`config.mk`:
```
export PLATFORM = asap7
export DESIGN_NAME = cache_control_nway_wb_flat
export DESIGN_NICKNAME = d
export VERILOG_FILES = /design/src/rtl/cache_control_nway_wb_if.sv /design/src/rtl/cache_control_nway_wb.sv /design/src/flat_wrapper.sv
export SDC_FILE = /design/constraint.sdc
export NUM_CORES = 1
export LEC_CHECK = 0
export BUFFER_PORTS_ARGS = -buffer_cell BUFx2_ASAP7_75t_R
export CAP_MARGIN = 30
export CORE_MARGIN = 1
export CORE_UTILIZATION = 43
export CORNER = TC
export CTS_CLUSTER_DIAMETER = 25
export DETAILED_ROUTE_END_ITERATION = 8
export HOLD_SLACK_MARGIN = 6.0
export MAX_ROUTING_LAYER = M5
export PLACE_DENSITY_LB_ADDON = 0.12
export SKIP_LAST_GASP = 1
export SYNTH_ARGS = -nofsm -noshare
export SYNTH_HDL_FRONTEND = slang
export SYNTH_SLANG_ARGS = --single-unit
export TNS_END_PERCENT = 50
```
`constraint.sdc`:
```
# times in ps, capacitances in fF
create_clock -name clk -period 400 [get_ports clk]
set_clock_uncertainty 10 [all_clocks]
set_input_delay 0 -clock clk [delete_from_list [all_inputs] [get_ports clk]]
set_output_delay 0 -clock clk [all_outputs]
set_load 3 [all_outputs]
```
`src/rtl/cache_control_nway_wb_if.sv`:
```
// CPU/pmem handshake and per-way datapath control bundle for cache_control_nway_wb.
// master: request side and datapath status; slave: the controller.
interface cache_control_nway_wb_if #(
   parameter int WAYS = 4
);
   localparam int WAY_W = $clog2(WAYS);

   logic             mem_read;
   logic             mem_write;
   logic             mem_resp;
   logic             pmem_resp;
   logic             pmem_read;
   logic             pmem_write;
   logic [WAYS-1:0]  way_hit;
   logic [WAYS-1:0]  way_valid;
   logic [WAYS-1:0]  way_dirty;
   logic [WAY_W-1:0] lru_way;
   logic [WAYS-1:0]  load_data;
   logic [WAYS-1:0]  load_tag;
   logic [WAYS-1:0]  set_dirty;
   logic [WAYS-1:0]  clr_dirty;
   logic             data_sel;
   logic             pmem_addr_sel;
   logic [WAY_W-1:0] victim_way;
   logic             lru_update;
   logic [WAY_W-1:0] lru_touch_way;

   modport slave (
      input  mem_read, mem_write, pmem_resp, way_hit, way_valid, way_dirty, lru_way,
      output mem_resp, pmem_read, pmem_write, load_data, load_tag, set_dirty, clr_dirty,
             data_sel, pmem_addr_sel, victim_way, lru_update, lru_touch_way
   );

   modport master (
      output mem_read, mem_write, pmem_resp, way_hit, way_valid, way_dirty, lru_way,
      input  mem_resp, pmem_read, pmem_write, load_data, load_tag, set_dirty, clr_dirty,
             data_sel, pmem_addr_sel, victim_way, lru_update, lru_touch_way
   );
endinterface

```
`src/rtl/cache_control_nway_wb.sv`:
```
// N-way write-back/write-allocate cache controller: zero-wait hits, misses take writeback+fill+1 cycles.
// CPU holds its request until mem_resp; optional saturating perf counters under CACHE_PERF_CNT_EN.
module cache_control_nway_wb #(
   parameter int WAYS = 4
`ifdef CACHE_PERF_CNT_EN
   , parameter int CNT_W = 32
`endif
) (
   input  logic                   clk,
   input  logic                   rst,
   cache_control_nway_wb_if.slave bus
`ifdef CACHE_PERF_CNT_EN
   , output logic [CNT_W-1:0]     hit_count
   , output logic [CNT_W-1:0]     miss_count
   , output logic [CNT_W-1:0]     wb_count
`endif
);
   localparam int WAY_W = $clog2(WAYS);

   typedef enum logic [1:0] {IDLE, WRITEBACK, FETCH} state_e;

   state_e           state_q, state_d;
   logic [WAY_W-1:0] victim_way_q, victim_way_d;

   logic             req, any_hit, any_inv;
   logic [WAY_W-1:0] hit_idx, inv_idx, victim;
   logic             mem_resp, pmem_read, pmem_write, data_sel, pmem_addr_sel, lru_update;
   logic [WAYS-1:0]  load_data, load_tag, set_dirty, clr_dirty;
   logic [WAY_W-1:0] lru_touch_way;
   logic             hit_evt, miss_evt, wb_evt;

   always_comb begin
      hit_idx = '0;
      inv_idx = '0;
      // Scan downward so the lowest matching index wins.
      for (int i = WAYS - 1; i >= 0; i--) begin
         if (bus.way_hit[i])    hit_idx = WAY_W'(i);
         if (!bus.way_valid[i]) inv_idx = WAY_W'(i);
      end
   end

   assign req     = bus.mem_read | bus.mem_write;
   assign any_hit = |bus.way_hit;
   assign any_inv = ~&bus.way_valid;
   assign victim  = any_inv ? inv_idx : bus.lru_way;

   always_comb begin
      state_d       = state_q;
      victim_way_d  = victim_way_q;
      mem_resp      = 1'b0;
      pmem_read     = 1'b0;
      pmem_write    = 1'b0;
      load_data     = '0;
      load_tag      = '0;
      set_dirty     = '0;
      clr_dirty     = '0;
      data_sel      = 1'b0;
      pmem_addr_sel = 1'b0;
      lru_update    = 1'b0;
      lru_touch_way = '0;
      hit_evt       = 1'b0;
      miss_evt      = 1'b0;
      wb_evt        = 1'b0;
      case (state_q)
         IDLE: begin
            if (req && any_hit) begin
               mem_resp      = 1'b1;
               lru_update    = 1'b1;
               lru_touch_way = hit_idx;
               hit_evt       = 1'b1;
               if (bus.mem_write) begin
                  load_data = WAYS'(1) << hit_idx;
                  set_dirty = WAYS'(1) << hit_idx;
               end
            end else if (req) begin
               victim_way_d = victim;
               miss_evt     = 1'b1;
               state_d      = (bus.way_valid[victim] && bus.way_dirty[victim]) ? WRITEBACK : FETCH;
            end
         end
         WRITEBACK: begin
            pmem_write    = 1'b1;
            pmem_addr_sel = 1'b1;
            if (bus.pmem_resp) begin
               wb_evt  = 1'b1;
               state_d = FETCH;
            end
         end
         FETCH: begin
            pmem_read = 1'b1;
            if (bus.pmem_resp) begin
               load_data = WAYS'(1) << victim_way_q;
               load_tag  = WAYS'(1) << victim_way_q;
               clr_dirty = WAYS'(1) << victim_way_q;
               data_sel  = 1'b1;
               state_d   = IDLE;
            end
         end
         default: state_d = IDLE;
      endcase
      // Reset abandons any pmem transaction and suppresses every strobe this cycle.
      if (rst) begin
         state_d       = IDLE;
         victim_way_d  = '0;
         mem_resp      = 1'b0;
         pmem_read     = 1'b0;
         pmem_write    = 1'b0;
         load_data     = '0;
         load_tag      = '0;
         set_dirty     = '0;
         clr_dirty     = '0;
         data_sel      = 1'b0;
         pmem_addr_sel = 1'b0;
         lru_update    = 1'b0;
         lru_touch_way = '0;
         hit_evt       = 1'b0;
         miss_evt      = 1'b0;
         wb_evt        = 1'b0;
      end
   end

   always_ff @(posedge clk) begin
      if (rst) begin
         state_q      <= IDLE;
         victim_way_q <= '0;
      end else begin
         state_q      <= state_d;
         victim_way_q <= victim_way_d;
      end
   end

   assign bus.mem_resp      = mem_resp;
   assign bus.pmem_read     = pmem_read;
   assign bus.pmem_write    = pmem_write;
   assign bus.load_data     = load_data;
   assign bus.load_tag      = load_tag;
   assign bus.set_dirty     = set_dirty;
   assign bus.clr_dirty     = clr_dirty;
   assign bus.data_sel      = data_sel;
   assign bus.pmem_addr_sel = pmem_addr_sel;
   assign bus.victim_way    = victim_way_q;
   assign bus.lru_update    = lru_update;
   assign bus.lru_touch_way = lru_touch_way;

`ifdef CACHE_PERF_CNT_EN
   logic [CNT_W-1:0] hit_count_q, hit_count_d;
   logic [CNT_W-1:0] miss_count_q, miss_count_d;
   logic [CNT_W-1:0] wb_count_q, wb_count_d;

   always_comb begin
      hit_count_d  = hit_count_q;
      miss_count_d = miss_count_q;
      wb_count_d   = wb_count_q;
      if (hit_evt  && !(&hit_count_q))  hit_count_d  = hit_count_q  + CNT_W'(1);
      if (miss_evt && !(&miss_count_q)) miss_count_d = miss_count_q + CNT_W'(1);
      if (wb_evt   && !(&wb_count_q))   wb_count_d   = wb_count_q   + CNT_W'(1);
   end

   always_ff @(posedge clk) begin
      if (rst) begin
         hit_count_q  <= '0;
         miss_count_q <= '0;
         wb_count_q   <= '0;
      end else begin
         hit_count_q  <= hit_count_d;
         miss_count_q <= miss_count_d;
         wb_count_q   <= wb_count_d;
      end
   end

   assign hit_count  = hit_count_q;
   assign miss_count = miss_count_q;
   assign wb_count   = wb_count_q;
`else
   logic unused_evt;
   assign unused_evt = hit_evt | miss_evt | wb_evt;
`endif
endmodule

```
`src/flat_wrapper.sv`:
```
// flat-port wrapper written by rule: the top's interface ports become plain ports
module cache_control_nway_wb_flat 
#(
   parameter int WAYS = 4

)
  (clk, rst, bus_mem_read, bus_mem_write, bus_pmem_resp, bus_way_hit, bus_way_valid, bus_way_dirty, bus_lru_way, bus_mem_resp, bus_pmem_read, bus_pmem_write, bus_load_data, bus_load_tag, bus_set_dirty, bus_clr_dirty, bus_data_sel, bus_pmem_addr_sel, bus_victim_way, bus_lru_update, bus_lru_touch_way);
  cache_control_nway_wb_if #(.WAYS(WAYS)) bus_i ();
  input  logic clk;
  input  logic rst;
  input wire logic [$bits(bus_i.mem_read)-1:0] bus_mem_read;
  input wire logic [$bits(bus_i.mem_write)-1:0] bus_mem_write;
  input wire logic [$bits(bus_i.pmem_resp)-1:0] bus_pmem_resp;
  input wire logic [$bits(bus_i.way_hit)-1:0] bus_way_hit;
  input wire logic [$bits(bus_i.way_valid)-1:0] bus_way_valid;
  input wire logic [$bits(bus_i.way_dirty)-1:0] bus_way_dirty;
  input wire logic [$bits(bus_i.lru_way)-1:0] bus_lru_way;
  output wire logic [$bits(bus_i.mem_resp)-1:0] bus_mem_resp;
  output wire logic [$bits(bus_i.pmem_read)-1:0] bus_pmem_read;
  output wire logic [$bits(bus_i.pmem_write)-1:0] bus_pmem_write;
  output wire logic [$bits(bus_i.load_data)-1:0] bus_load_data;
  output wire logic [$bits(bus_i.load_tag)-1:0] bus_load_tag;
  output wire logic [$bits(bus_i.set_dirty)-1:0] bus_set_dirty;
  output wire logic [$bits(bus_i.clr_dirty)-1:0] bus_clr_dirty;
  output wire logic [$bits(bus_i.data_sel)-1:0] bus_data_sel;
  output wire logic [$bits(bus_i.pmem_addr_sel)-1:0] bus_pmem_addr_sel;
  output wire logic [$bits(bus_i.victim_way)-1:0] bus_victim_way;
  output wire logic [$bits(bus_i.lru_update)-1:0] bus_lru_update;
  output wire logic [$bits(bus_i.lru_touch_way)-1:0] bus_lru_touch_way;
  assign bus_i.mem_read = bus_mem_read;
  assign bus_i.mem_write = bus_mem_write;
  assign bus_i.pmem_resp = bus_pmem_resp;
  assign bus_i.way_hit = bus_way_hit;
  assign bus_i.way_valid = bus_way_valid;
  assign bus_i.way_dirty = bus_way_dirty;
  assign bus_i.lru_way = bus_lru_way;
  assign bus_mem_resp = bus_i.mem_resp;
  assign bus_pmem_read = bus_i.pmem_read;
  assign bus_pmem_write = bus_i.pmem_write;
  assign bus_load_data = bus_i.load_data;
  assign bus_load_tag = bus_i.load_tag;
  assign bus_set_dirty = bus_i.set_dirty;
  assign bus_clr_dirty = bus_i.clr_dirty;
  assign bus_data_sel = bus_i.data_sel;
  assign bus_pmem_addr_sel = bus_i.pmem_addr_sel;
  assign bus_victim_way = bus_i.victim_way;
  assign bus_lru_update = bus_i.lru_update;
  assign bus_lru_touch_way = bus_i.lru_touch_way;
  cache_control_nway_wb #(.WAYS(WAYS)) u_core (.clk(clk), .rst(rst), .bus(bus_i));
endmodule
```
# After elaboration in Yosys (flattened, before gate mapping)
# Index checks and enable logic that the tools add are counted.
# word_totals
regBits	4
in_bits	19
out_inout_bits	26
word_cells	61
# classes
magnitude_cmp	1
n_eq_ne	6
n_shift	2
muxes	41
bitwise_logic	2
n_reduce_logical	7
# ops
operator	count
2-bit two-way mux	17
4-bit two-way mux	8
1-bit two-way mux	12
4-bit case mux with 2 select lines	1
4-bit AND reduction	2
1-bit by 2-bit left shift with 4-bit output, first input constant	2
2-bit != test, second input constant	3
2-bit case mux with 3 select lines	1
1-bit binary-select mux with 2-bit select	2
4-bit OR reduction	1
2-bit by 3-bit less-than comparator with 1-bit output, second input constant	1
3-bit AND reduction	1
2-bit by 1-bit == test with 1-bit output, second input constant	1
2-bit == test, second input constant	1
1-bit logical AND	2
2-bit zero test	1
2-bit by 1-bit != test with 1-bit output, second input constant	1
1-bit NOT	1
1-bit bitwise OR	1

# Longest topological paths before layout
# Gate-level depths: netlist of run 1.
# depth
word_depth	12
mapped_depth	6
mapped_depth_nobuf	6

# Worst setup path after synthesis of run 1
# OpenSTA, ideal clock, no wires.
# synth_path
path_kind	register to output
from	reg u_core.state_q[1]
to	out bus_load_tag[3]
arrival_time_ps	213.6
t_required_ps	390.0
slack_ps	176.4
stages_incl_launch_ff	7
path_cell_list	DFFHQNx1 -> INVx2 -> AND3x1 -> BUFx6f -> AND2x4 -> AND3x1 -> BUFx2
# synth_via
elab_chain_cells	3
# synth_rtl
element	line_no	text
from (decl)	cache_control_nway_wb.sv:22	state_e state_q, state_d;
from (signal assigned)	cache_control_nway_wb.sv:127	state_q <= state_d;
2-bit == test	--	
4-bit two-way mux (2 in a row)	--	
to (decl)	flat_wrapper.sv:22	output wire logic [$bits(bus_i.load_tag)-1:0] bus_load_tag;
# Every way passes these cells.

# Worst setup path after layout of run 1
# layout_path
from	reg u_core.state_q[0]
to	out bus_load_data[3]
# layout_via
elab_chain_cells	3
elab_cells_between_ends	4
classes_between	eq/ne: 1; mux: 2; reduce/logical: 1
# layout_rtl
element	line_no	text
2-bit == test / 2-bit zero test (equally long branches)	cache_control_nway_wb.sv:64	case (state_q)
4-bit case mux with 2 select lines (*)	cache_control_nway_wb.sv:64	
4-bit two-way mux (*)	cache_control_nway_wb.sv:102	if (rst) begin
to (decl)	flat_wrapper.sv:21	output wire logic [$bits(bus_i.load_data)-1:0] bus_load_data;
# Mark *: on every way between the ends. The rest lies on a longest branch, timed or not.

==> results.tsv, run 1 <==
metric	value	unit
outcome	finished clean	
post-synthesis instance total	69	
upper clock frequency limit	3.63	GHz
# diodes	0	
worst relative slew slack	0.881	
Num Clock Sinks	4	
final standard cell utilization of the core	0.680	
CP delay by family, top	simple AND/OR/NAND/NOR gates	
die height	6.14	microns
FILL cells	110	
average footprint of a synthesized cell	0.107	sq um
Syn Std Cell Area	7.36	sq um
Detail Placement HPWL	176	microns
power consumption	0.0409	mW
final number of max-transition violations	0	
most used standard cells in the synthesized netlist	8 x INVx1_ASAP7_75t_R, 7 x AND3x2_ASAP7_75t_R, 6 x BUFx2_ASAP7_75t_R, 5 x AND3x1_ASAP7_75t_R, 5 x AO21x1_ASAP7_75t_R	
total setup violations reported at the end of the flow	0	
area fraction of the dominant cell type after synthesis	0.158	
top-count cell post-synth	INVx1_ASAP7_75t_R	
Critical Path Max Stage Delay	56	ps
clock period minus final worst setup slack	276	ps
max-cap violation count	0	
cell count after placement	136	
Root Buffer Master	BUFx2_ASAP7_75t_R	
total core area	16.6	sq um
peak supply drop	1250	uV
crit start category	flip-flop	
# resized after CTS	0	
setup TNS after final layout	0	ps
clock-pin transition on the worst setup and hold timing paths	10	ps
Worst Tran Pin Value	38.1	ps
First-pass DRT Iterations	2	
number of CTS-inserted buffers	3	
unrepaired setup endpoints after global routing	false	
portion of the clock cycle consumed by the worst path in the final layout	0.689	
Cell Count, Final, Fillers Out	142	
count of H-tree levels built during CTS	1	
clock tree from TritonCTS	done	
wire length of the first global-routing pass	320	microns
capturing element type of the critical path	output pin	
reported leakage power	11.7	nW
Yosys Warn Count	1	
Clock Tree Buf Depth	2	
Wirelength per Cell	1.38	microns
Via Count	778	
insertion delay of the later-clocked pin in the worst-skew pair	34	ps
pin count of the biggest net entering global routing	7	
total grt overflow	0	
hold violation total from the final report	0	
Final #Nets	133	
buffers and inverters on the worst path	1	
class of the tightest hold or removal check	input pin to flip-flop	
DR DRC count	0	
I/O pin count	45	
detailed router's first-iteration violation count	6	
largest area contributor in the netlist	DFFHQNx1_ASAP7_75t_R	
Area growth syn-to-layout	53.5	%
ANT nets after route	0	
fraction of the yosys area taken by sequential cells	0.158	
number of flip-flops and latches in the synthesized netlist	4	
routed via count divided by cell count	5.48	
Initial Utilization	0.443	
start-to-end type of the worst setup path	flip-flop to output pin	
Die Width	6.14	microns
required arrival time at the worst endpoint	390	ps
Final Wtd Congestion	0.533	
wire length reported by the detailed router	196	microns
top_reg_cell synth	DFFHQNx1_ASAP7_75t_R	
Crit Path Max Fanout	5	
row count	15	
share of final-layout standard cells stronger than drive strength 1	0.696	
total track usage	0.0889	
total die area	37.7	sq um
vias in the first global route	809	
Arrival @ worst endpoint	266	ps
Critical Path, Cell by Cell	OA21x2 -> AND3x2 -> AND2x4 -> AND4x2 -> OR2x6 -> BUFx2	
top cells by area in the synthesized netlist	DFFHQNx1_ASAP7_75t_R 16%, AND3x2_ASAP7_75t_R 9.7%, OA211x2_ASAP7_75t_R 6.3%, AND3x1_ASAP7_75t_R 5.9%, AO21x1_ASAP7_75t_R 5.9%	
Port-buffer cells	44	
distinct cell type count after synthesis	25	
syn_nets	88	
slowest stage cell on the critical path	DFFHQNx1_ASAP7_75t_R	
total power per unit cell area	3620	mW/mm^2
Synth async-reset ratio	0	
==> metal layers <==
| metal | wire (microns) | up-vias | track usage |
|---|---|---|---|
| M7 | 0 | - | - |
| M6 | 0 | 0 | - |
| M5 | 19 | 0 | 0.0498 |
| M4 | 18 | 27 | 0.0260 |
| M3 | 90 | 56 | 0.133 |
| M2 | 68 | 369 | 0.128 |
| M1 | - | 326 | - |
==> tightest hold or removal path, delay by kind of cell <==
kind,cells,cell delay [ps]
AO/OA/AOI/OAI,3,52
buffers and inverters,1,14
==> final timing paths <==
kind / from / end / slack [ps] / depth (start not counted)
setup / recovery: u_core.state_q[0] / bus_load_data[3] / 124 / 6
hold / removal: bus_way_dirty[0] / u_core.state_q[1] / 10 / 4
setup reg to reg: u_core.state_q[1] / u_core.state_q[1] / 225 / 4
hold reg to reg: u_core.state_q[1] / u_core.state_q[0] / 82 / 2
==> logic make-up after synthesis <==
group,share of synthesized area
buffers and inverters,0.143
AOI/OAI and AO/OA,0.275
DFF,0.158
and+or+nand+nor,0.424
==> layout make-up <==
cell class | instances | area (sq um) | share of cell area
tap | 30 | 0.875 | 0.0774
timing repair buffer | 47 | 3.43 | 0.303
sequential | 4 | 1.17 | 0.103
multi-input combinational | 48 | 5.15 | 0.455
inverter | 10 | 0.467 | 0.0413
clock buffer | 3 | 0.219 | 0.0194
==> registers in the layout (all words and copies together), names as in the netlist <==
signal	flops
u_core.bus.victim_way	2
u_core.state_q	2
==> per-stage QoR <==
stage	worst slack, ps	hold WS (ps)	cell area [sq um]
2_1_floorplan	176	4.03	7.36
3_5_place_dp	162	25.6	10.9
3_3_place_gp	165	24.7	10.9
6_report	124	9.86	11.3
4_1_cts	124	9.81	11.3
5_1_grt	117	9.04	11.3
==> report_power, final <==
part           internal, mW  leakage [nW]  switching (mW)  total [mW]
Combinational       0.00790          10.7         0.00795      0.0159
Clock               0.00754         0.205         0.00492      0.0125
Sequential           0.0124         0.880        0.000204      0.0126
==> cells in the final DEF (no fill, tap or decap), types with 2 or more instances in the layout <==
cell type	Yosys	routed
AND3x1_ASAP7_75t_R	5	5
BUFx2_ASAP7_75t_R	6	50
OA211x2_ASAP7_75t_R	4	4
NOR2x1_ASAP7_75t_R	2	2
OA21x2_ASAP7_75t_R	2	2
AO21x1_ASAP7_75t_R	5	5
AND2x4_ASAP7_75t_R	2	2
DFFHQNx1_ASAP7_75t_R	4	4
NAND2x1_ASAP7_75t_R	3	3
AND3x2_ASAP7_75t_R	7	7
INVx1_ASAP7_75t_R	8	8
AND2x2_ASAP7_75t_R	4	4
AND5x1_ASAP7_75t_R	2	2
INVx2_ASAP7_75t_R	2	2
OR2x2_ASAP7_75t_R	3	3
==> repair_timing <==
item	4_1_cts	5_1_grt
endpoints found under the hold margin	4	0
hold buffers	3	0
endpoints found under the setup margin	0	0
setup buffers	0	0
Power figures use the tool's default switching activity.
==> run 2, diff against run 1 <==
--- a/config.mk
+++ b/config.mk
@@ -8,7 +8,7 @@
 export BUFFER_PORTS_ARGS = -buffer_cell BUFx2_ASAP7_75t_R
 export CAP_MARGIN = 30
 export CORE_MARGIN = 1
-export CORE_UTILIZATION = 43
+export CORE_UTILIZATION = 40
 export CORNER = TC
 export CTS_CLUSTER_DIAMETER = 25
 export DETAILED_ROUTE_END_ITERATION = 8
==> constraint.sdc (replaced) <==
# times in ps, capacitances in fF
create_clock -name clk -period 270 [get_ports clk]
set_clock_uncertainty 10 [all_clocks]
set_input_delay 0 -clock clk [delete_from_list [all_inputs] [get_ports clk]]
set_output_delay 0 -clock clk [all_outputs]
set_load 3 [all_outputs]
==> run 2 against run 1 <==
Power rose by 47%. Clock power up 42%. Register-to-register slack got worse by 130 ps. Via count rose by 2.3%. Worst setup slack worse by 110 ps. Worst hold slack got worse by 2.9 ps. Critical path type unchanged. Critical endpoint unchanged. Largest cell class unchanged. Largest power group unchanged. Highest routed layer unchanged.
==> results.tsv, run 2 (same netlist as run 1, synthesis figures left out) <==
metric	value	unit	change
highest-count cells in the layout ignoring fill and taps	49 x BUFx2_ASAP7_75t_R, 8 x INVx1_ASAP7_75t_R, 6 x AND3x2_ASAP7_75t_R		
clock period minus final worst setup slack	260	ps	
total die area	39.6	sq um	+5.0%
power consumption	0.0602	mW	+47%
die height	6.29	microns	+2.5%
Port-buffer cells	44		unchanged
most used routing layer in global routing	M2		
reported leakage power	12.1	nW	+2.9%
outcome	finished clean		
class of the tightest hold or removal check	input pin to flip-flop		
Final Wtd Congestion	0.566		+6.1%
upper clock frequency limit	3.84	GHz	
M4 track utilization from global routing	0.0258		-0.000232
total grt overflow	0		unchanged
Worst Tran Pin Value	40.8	ps	+2.64 ps
number of CTS-inserted buffers	3		unchanged
wire length reported by the detailed router	196	microns	unchanged
final number of max-transition violations	0		unchanged
ANT nets after route	0		unchanged
leading cell type in the layout, fill and taps excluded	BUFx2_ASAP7_75t_R		
total track usage	0.0782		-0.0108
count of H-tree levels built during CTS	1		unchanged
capturing element type of the critical path	output pin		
share of final-layout standard cells stronger than drive strength 1	0.699		+0.00269
detailed router's first-iteration violation count	25		+19
Initial Utilization	0.432		-0.0114
clock tree from TritonCTS	done		
Wirelength per Cell	1.37	microns	-0.70%
portion of the clock cycle consumed by the worst path in the final layout	0.964		
clock-pin transition on the worst setup and hold timing paths	10	ps	about the same
pin count of the biggest net entering global routing	7		unchanged
row count	15		unchanged
Detail Placement HPWL	173	microns	-1.6%
Die Width	6.29	microns	+2.5%
vias in the first global route	801		-0.99%
Crit Path Max Fanout	5		unchanged
Arrival @ worst endpoint	250	ps	-15 ps
total core area	17.1	sq um	+2.6%
Final #Nets	134		+0.75%
total setup violations reported at the end of the flow	0		unchanged
unrepaired setup endpoints after global routing	false		
Via Count	796		+2.3%
First-pass DRT Iterations	2		unchanged
I/O pin count	45		unchanged
insertion delay of the later-clocked pin in the worst-skew pair	34	ps	about the same
crit start category	flip-flop		
routed via count divided by cell count	5.57		+1.6%
M3 Resource Use GR	0.112		-0.0213
worst relative slew slack	0.873		-0.00826
Num Clock Sinks	4		unchanged
total power per unit cell area	5230	mW/mm^2	+45%
max-cap violation count	0		unchanged
peak supply drop	1440	uV	+15%
required arrival time at the worst endpoint	260	ps	-130 ps
Area growth syn-to-layout	56.2	%	
pre-CTS worst setup slack	31.6	ps	-130 ps
Clock Tree Buf Depth	2		unchanged
global-route M2 utilization	0.134		+0.00653
wire length of the first global-routing pass	324	microns	+1.3%
# diodes	0		unchanged
DR DRC count	0		unchanged
final critical-path setup slack	9.78	ps	-115 ps
start-to-end type of the worst setup path	flip-flop to output pin		
hold violation total from the final report	0		unchanged
Root Buffer Master	BUFx2_ASAP7_75t_R		
setup TNS after final layout	0	ps	unchanged
-- run 2: cell type report --
| cell class | instances | area [sq um] |
|---|---|---|
| inverters | 10 | 0.467 |
| multi-input cells | 48 | 5.25 |
| clock buffers | 3 | 0.219 |
| flip-flops and latches | 4 | 1.17 |
| well taps | 30 | 0.875 |
| repair buffers | 48 | 3.53 |
| fillers | 106 | 5.55 |
-- run 2: timing repair --
item / 4_1_cts / 5_1_grt
endpoints found under the hold margin: 4 / 0
endpoints found under the setup margin: 1 / 1
setup buffers: 2 / 0
hold buffers: 2 / 0
resized for setup: 0 / 1
-- run 2: worst paths after layout --
kind | end | from | depth (start not counted) | slack, ps
setup / recovery | bus_load_data[3] | u_core.state_q[1] | 6 | 10
hold / removal | u_core.state_q[0] | bus_pmem_resp | 4 | 7
setup reg to reg | u_core.state_q[1] | u_core.state_q[1] | 4 | 93
hold reg to reg | u_core.state_q[0] | u_core.state_q[1] | 2 | 85
-- run 2: metal layers --
metal / wire length (microns) / up-vias
M2: 83 / 398
M7: 0 / -
M6: 0 / 0
M3: 86 / 53
M5: 10 / 0
M4: 15 / 17
M1: - / 328
-- run 2: through the flow --
stage | cell area (sq um) | utilization | instances | hold WS (ps)
2_1_floorplan | 7.36 | - | 69 | 4.03
3_3_place_gp | 10.9 | 0.637 | 136 | 26.6
3_5_place_dp | 10.9 | 0.637 | 136 | 26.7
4_1_cts | 11.4 | 0.668 | 143 | 6.53
5_1_grt | 11.5 | 0.674 | 143 | 7.00
6_report | 11.5 | 0.674 | 143 | 6.92
-- run 2: where the power goes --
| part | switching [mW] | leakage (nW) | internal, mW | total (mW) |
|---|---|---|---|---|
| Sequential | 0.000312 | 0.880 | 0.0183 | 0.0186 |
| Clock | 0.00659 | 0.205 | 0.0112 | 0.0178 |
| Combinational | 0.0117 | 11.0 | 0.0121 | 0.0238 |
| Total | 0.0186 | 12.1 | 0.0416 | 0.0602 |
-- run 2: worst max-delay path, cell delays in order (launching register included) --
cell                  delay [ps]
DFFHQNx1_ASAP7_75t_R          62
INVx2_ASAP7_75t_R             15
AND3x1_ASAP7_75t_R            33
AND2x4_ASAP7_75t_R            26
AND3x1_ASAP7_75t_R            32
OR2x6_ASAP7_75t_R             24
BUFx2_ASAP7_75t_R             22
==> run 3, diff against run 2 <==
--- a/config.mk
+++ b/config.mk
@@ -13,7 +13,6 @@
 export CTS_CLUSTER_DIAMETER = 25
 export DETAILED_ROUTE_END_ITERATION = 8
 export HOLD_SLACK_MARGIN = 6.0
-export MAX_ROUTING_LAYER = M5
 export PLACE_DENSITY_LB_ADDON = 0.12
 export SKIP_LAST_GASP = 1
 export SYNTH_ARGS = -nofsm -noshare
==> run 3 against run 2 <==
Flip-flop and latch count unchanged. Critical path type unchanged. Routed wire length unchanged. Register-to-register slack is essentially flat. Highest routed layer unchanged.
==> results.tsv, run 3 (same netlist as run 1, synthesis figures left out) <==
metric	value	unit	change
wire length reported by the detailed router	196	microns	unchanged
Final #Nets	135		+0.75%
peak supply drop	1500	uV	+4.5%
number of CTS-inserted buffers	3		unchanged
worst relative slew slack	0.885		+0.0123
leading cell type in the layout, fill and taps excluded	BUFx2_ASAP7_75t_R		
Clock Tree Buf Depth	2		unchanged
clock-pin transition on the worst setup and hold timing paths	10	ps	about the same
Detail Placement HPWL	174	microns	+0.29%
CP delay by family, top	simple AND/OR/NAND/NOR gates		
count of H-tree levels built during CTS	1		unchanged
upper clock frequency limit	3.80	GHz	-1.2%
routed via count divided by cell count	5.59		+0.43%
total die area	39.6	sq um	unchanged
# resized after CTS	0		unchanged
Final Wtd Congestion	0.508		-10%
class of the tightest hold or removal check	input pin to flip-flop		
wire length of the first global-routing pass	327	microns	+0.93%
setup TNS after final layout	0	ps	unchanged
clock period minus final worst setup slack	263	ps	+3.23 ps
Via Count	805		+1.1%
Area growth syn-to-layout	55.8	%	
start-to-end type of the worst setup path	flip-flop to output pin		
ANT nets after route	0		unchanged
I/O pin count	45		unchanged
highest-count cells in the layout ignoring fill and taps	50 x BUFx2_ASAP7_75t_R, 8 x INVx1_ASAP7_75t_R, 7 x AND3x2_ASAP7_75t_R		
cell count after placement	136		unchanged
routed length on M3	79	microns	-8.1%
row count	15		unchanged
Port-buffer cells	44		unchanged
hold violation total from the final report	0		unchanged
unrepaired setup endpoints after global routing	false		
reported leakage power	12.1	nW	about the same
max-cap violation count	0		unchanged
Arrival @ worst endpoint	253	ps	+3 ps
total track usage	0.0633		-0.0148
insertion delay of the later-clocked pin in the worst-skew pair	34	ps	about the same
Wirelength per Cell	1.36	microns	-0.69%
switching share of power	0.311		+0.00173
buffers and inverters on the worst path	1		-1
First-pass DRT Iterations	4		+2
FILL cells	116		+9.4%
sequential cell area	1.17	sq um	unchanged
Root Buffer Master	BUFx2_ASAP7_75t_R		
total routed wire length on the M2 layer	73	microns	-12%
pin count of the biggest net entering global routing	7		unchanged
routed length on M4	24	microns	+60%
clock tree from TritonCTS	done		
portion of the clock cycle consumed by the worst path in the final layout	0.976		+0.0120
Initial Utilization	0.432		unchanged
vias in the first global route	834		+4.1%
total setup violations reported at the end of the flow	0		unchanged
total power per unit cell area	5250	mW/mm^2	+0.27%
# diodes	0		unchanged
outcome	finished clean		
share of final-layout standard cells stronger than drive strength 1	0.702		+0.00264
total core area	17.1	sq um	unchanged
Critical Path Max Stage Delay	52	ps	-10 ps
DR DRC count	0		unchanged
capturing element type of the critical path	output pin		
proportion of power drawn by combinational gates	0.393		-0.002
die height	6.29	microns	unchanged
clock group share of total power	0.298		+0.003
final number of max-transition violations	0		unchanged
slowest stage cell on the critical path	DFFHQNx1_ASAP7_75t_R		
Cell Count, Final, Fillers Out	144		+0.70%
Num Clock Sinks	4		unchanged
detailed router's first-iteration violation count	21		-16%
Worst Tran Pin Value	36.8	ps	-3.93 ps
total area of multi-input combinational cells	5.15	sq um	-1.9%
crit start category	flip-flop		
Crit Path Max Fanout	5		unchanged
design internal power	0.0415	mW	-0.23%
sequential power share	0.309		about the same
total grt overflow	0		unchanged
Die Width	6.29	microns	unchanged
required arrival time at the worst endpoint	260	ps	about the same
Critical Path, Cell by Cell	OA21x2 -> AND3x2 -> AND2x4 -> AND4x2 -> OR2x6 -> BUFx2		
net switching power of the design	0.0187	mW	+0.58%
run 3: cell count changes in the layout (fill, tap and decap cells not counted):
| cell | previous run | this run |
|---|---|---|
| BUFx2_ASAP7_75t_R | 49 | 50 |
| AND3x4_ASAP7_75t_R | 1 | 0 |
| AND3x2_ASAP7_75t_R | 6 | 7 |
run 3: cell type report:
class                   count  area share
inverters                  10      0.0407
well taps                  30      0.0762
flip-flops and latches      4       0.102
multi-input cells          48       0.449
repair buffers             49       0.314
clock buffers               3      0.0191
run 3: final timing paths:
check / start / end / slack, ps / depth (start not counted)
max: u_core.state_q[0] / bus_load_data[3] / 7 / 6
min: bus_pmem_resp / u_core.state_q[1] / 7 / 3
max reg2reg: u_core.state_q[0] / u_core.state_q[1] / 94 / 4
min reg2reg: u_core.state_q[1] / u_core.state_q[0] / 84 / 2
run 3: metrics by stage:
step	cell area [sq um]	util	power, mW	hold WS [ps]	setup WS [ps]
6_report	11.5	0.673	0.0602	6.96	6.55
5_1_grt	11.5	0.673	0.0622	7.00	0.843
4_1_cts	11.4	0.668	0.0600	6.20	0.260
3_5_place_dp	10.9	0.637	0.0417	26.5	32.7
3_3_place_gp	10.9	0.637	0.0414	26.6	34.9
2_1_floorplan	7.36	-	0.0321	4.03	46.4
run 3: metal layers:
metal,share of wire,global-route usage,vias up
M7,0,0,-
M6,0,0,0
M5,0.092,0.0411,0
M4,0.12,0.0423,21
M3,0.40,0.109,58
M2,0.37,0.121,396
M1,-,-,330
run 3: worst register-to-register path: cells and delay by family (launching register included):
kind / cells / stage delay (ps)
flip-flops: 1 / 52
AND/OR/NAND/NOR: 1 / 28
AO/OA/AOI/OAI: 2 / 53
buffers and inverters: 1 / 20
run 3: what timing repair did:
item / CTS / global route
endpoints found under the setup margin: 1 / 1
setup buffers: 1 / 1
endpoints found under the hold margin: 4 / 0
hold buffers: 3 / 0
run 3: power by group through the flow:
stage	sequential [mW]	combinational, mW	clock, mW
global route	0.0187	0.0247	0.0188
CTS	0.0186	0.0234	0.0179
detailed placement	0.0190	0.0227	0
global placement	0.0190	0.0224	0
finish	0.0186	0.0236	0.0179
floorplan	0.0190	0.0132	0
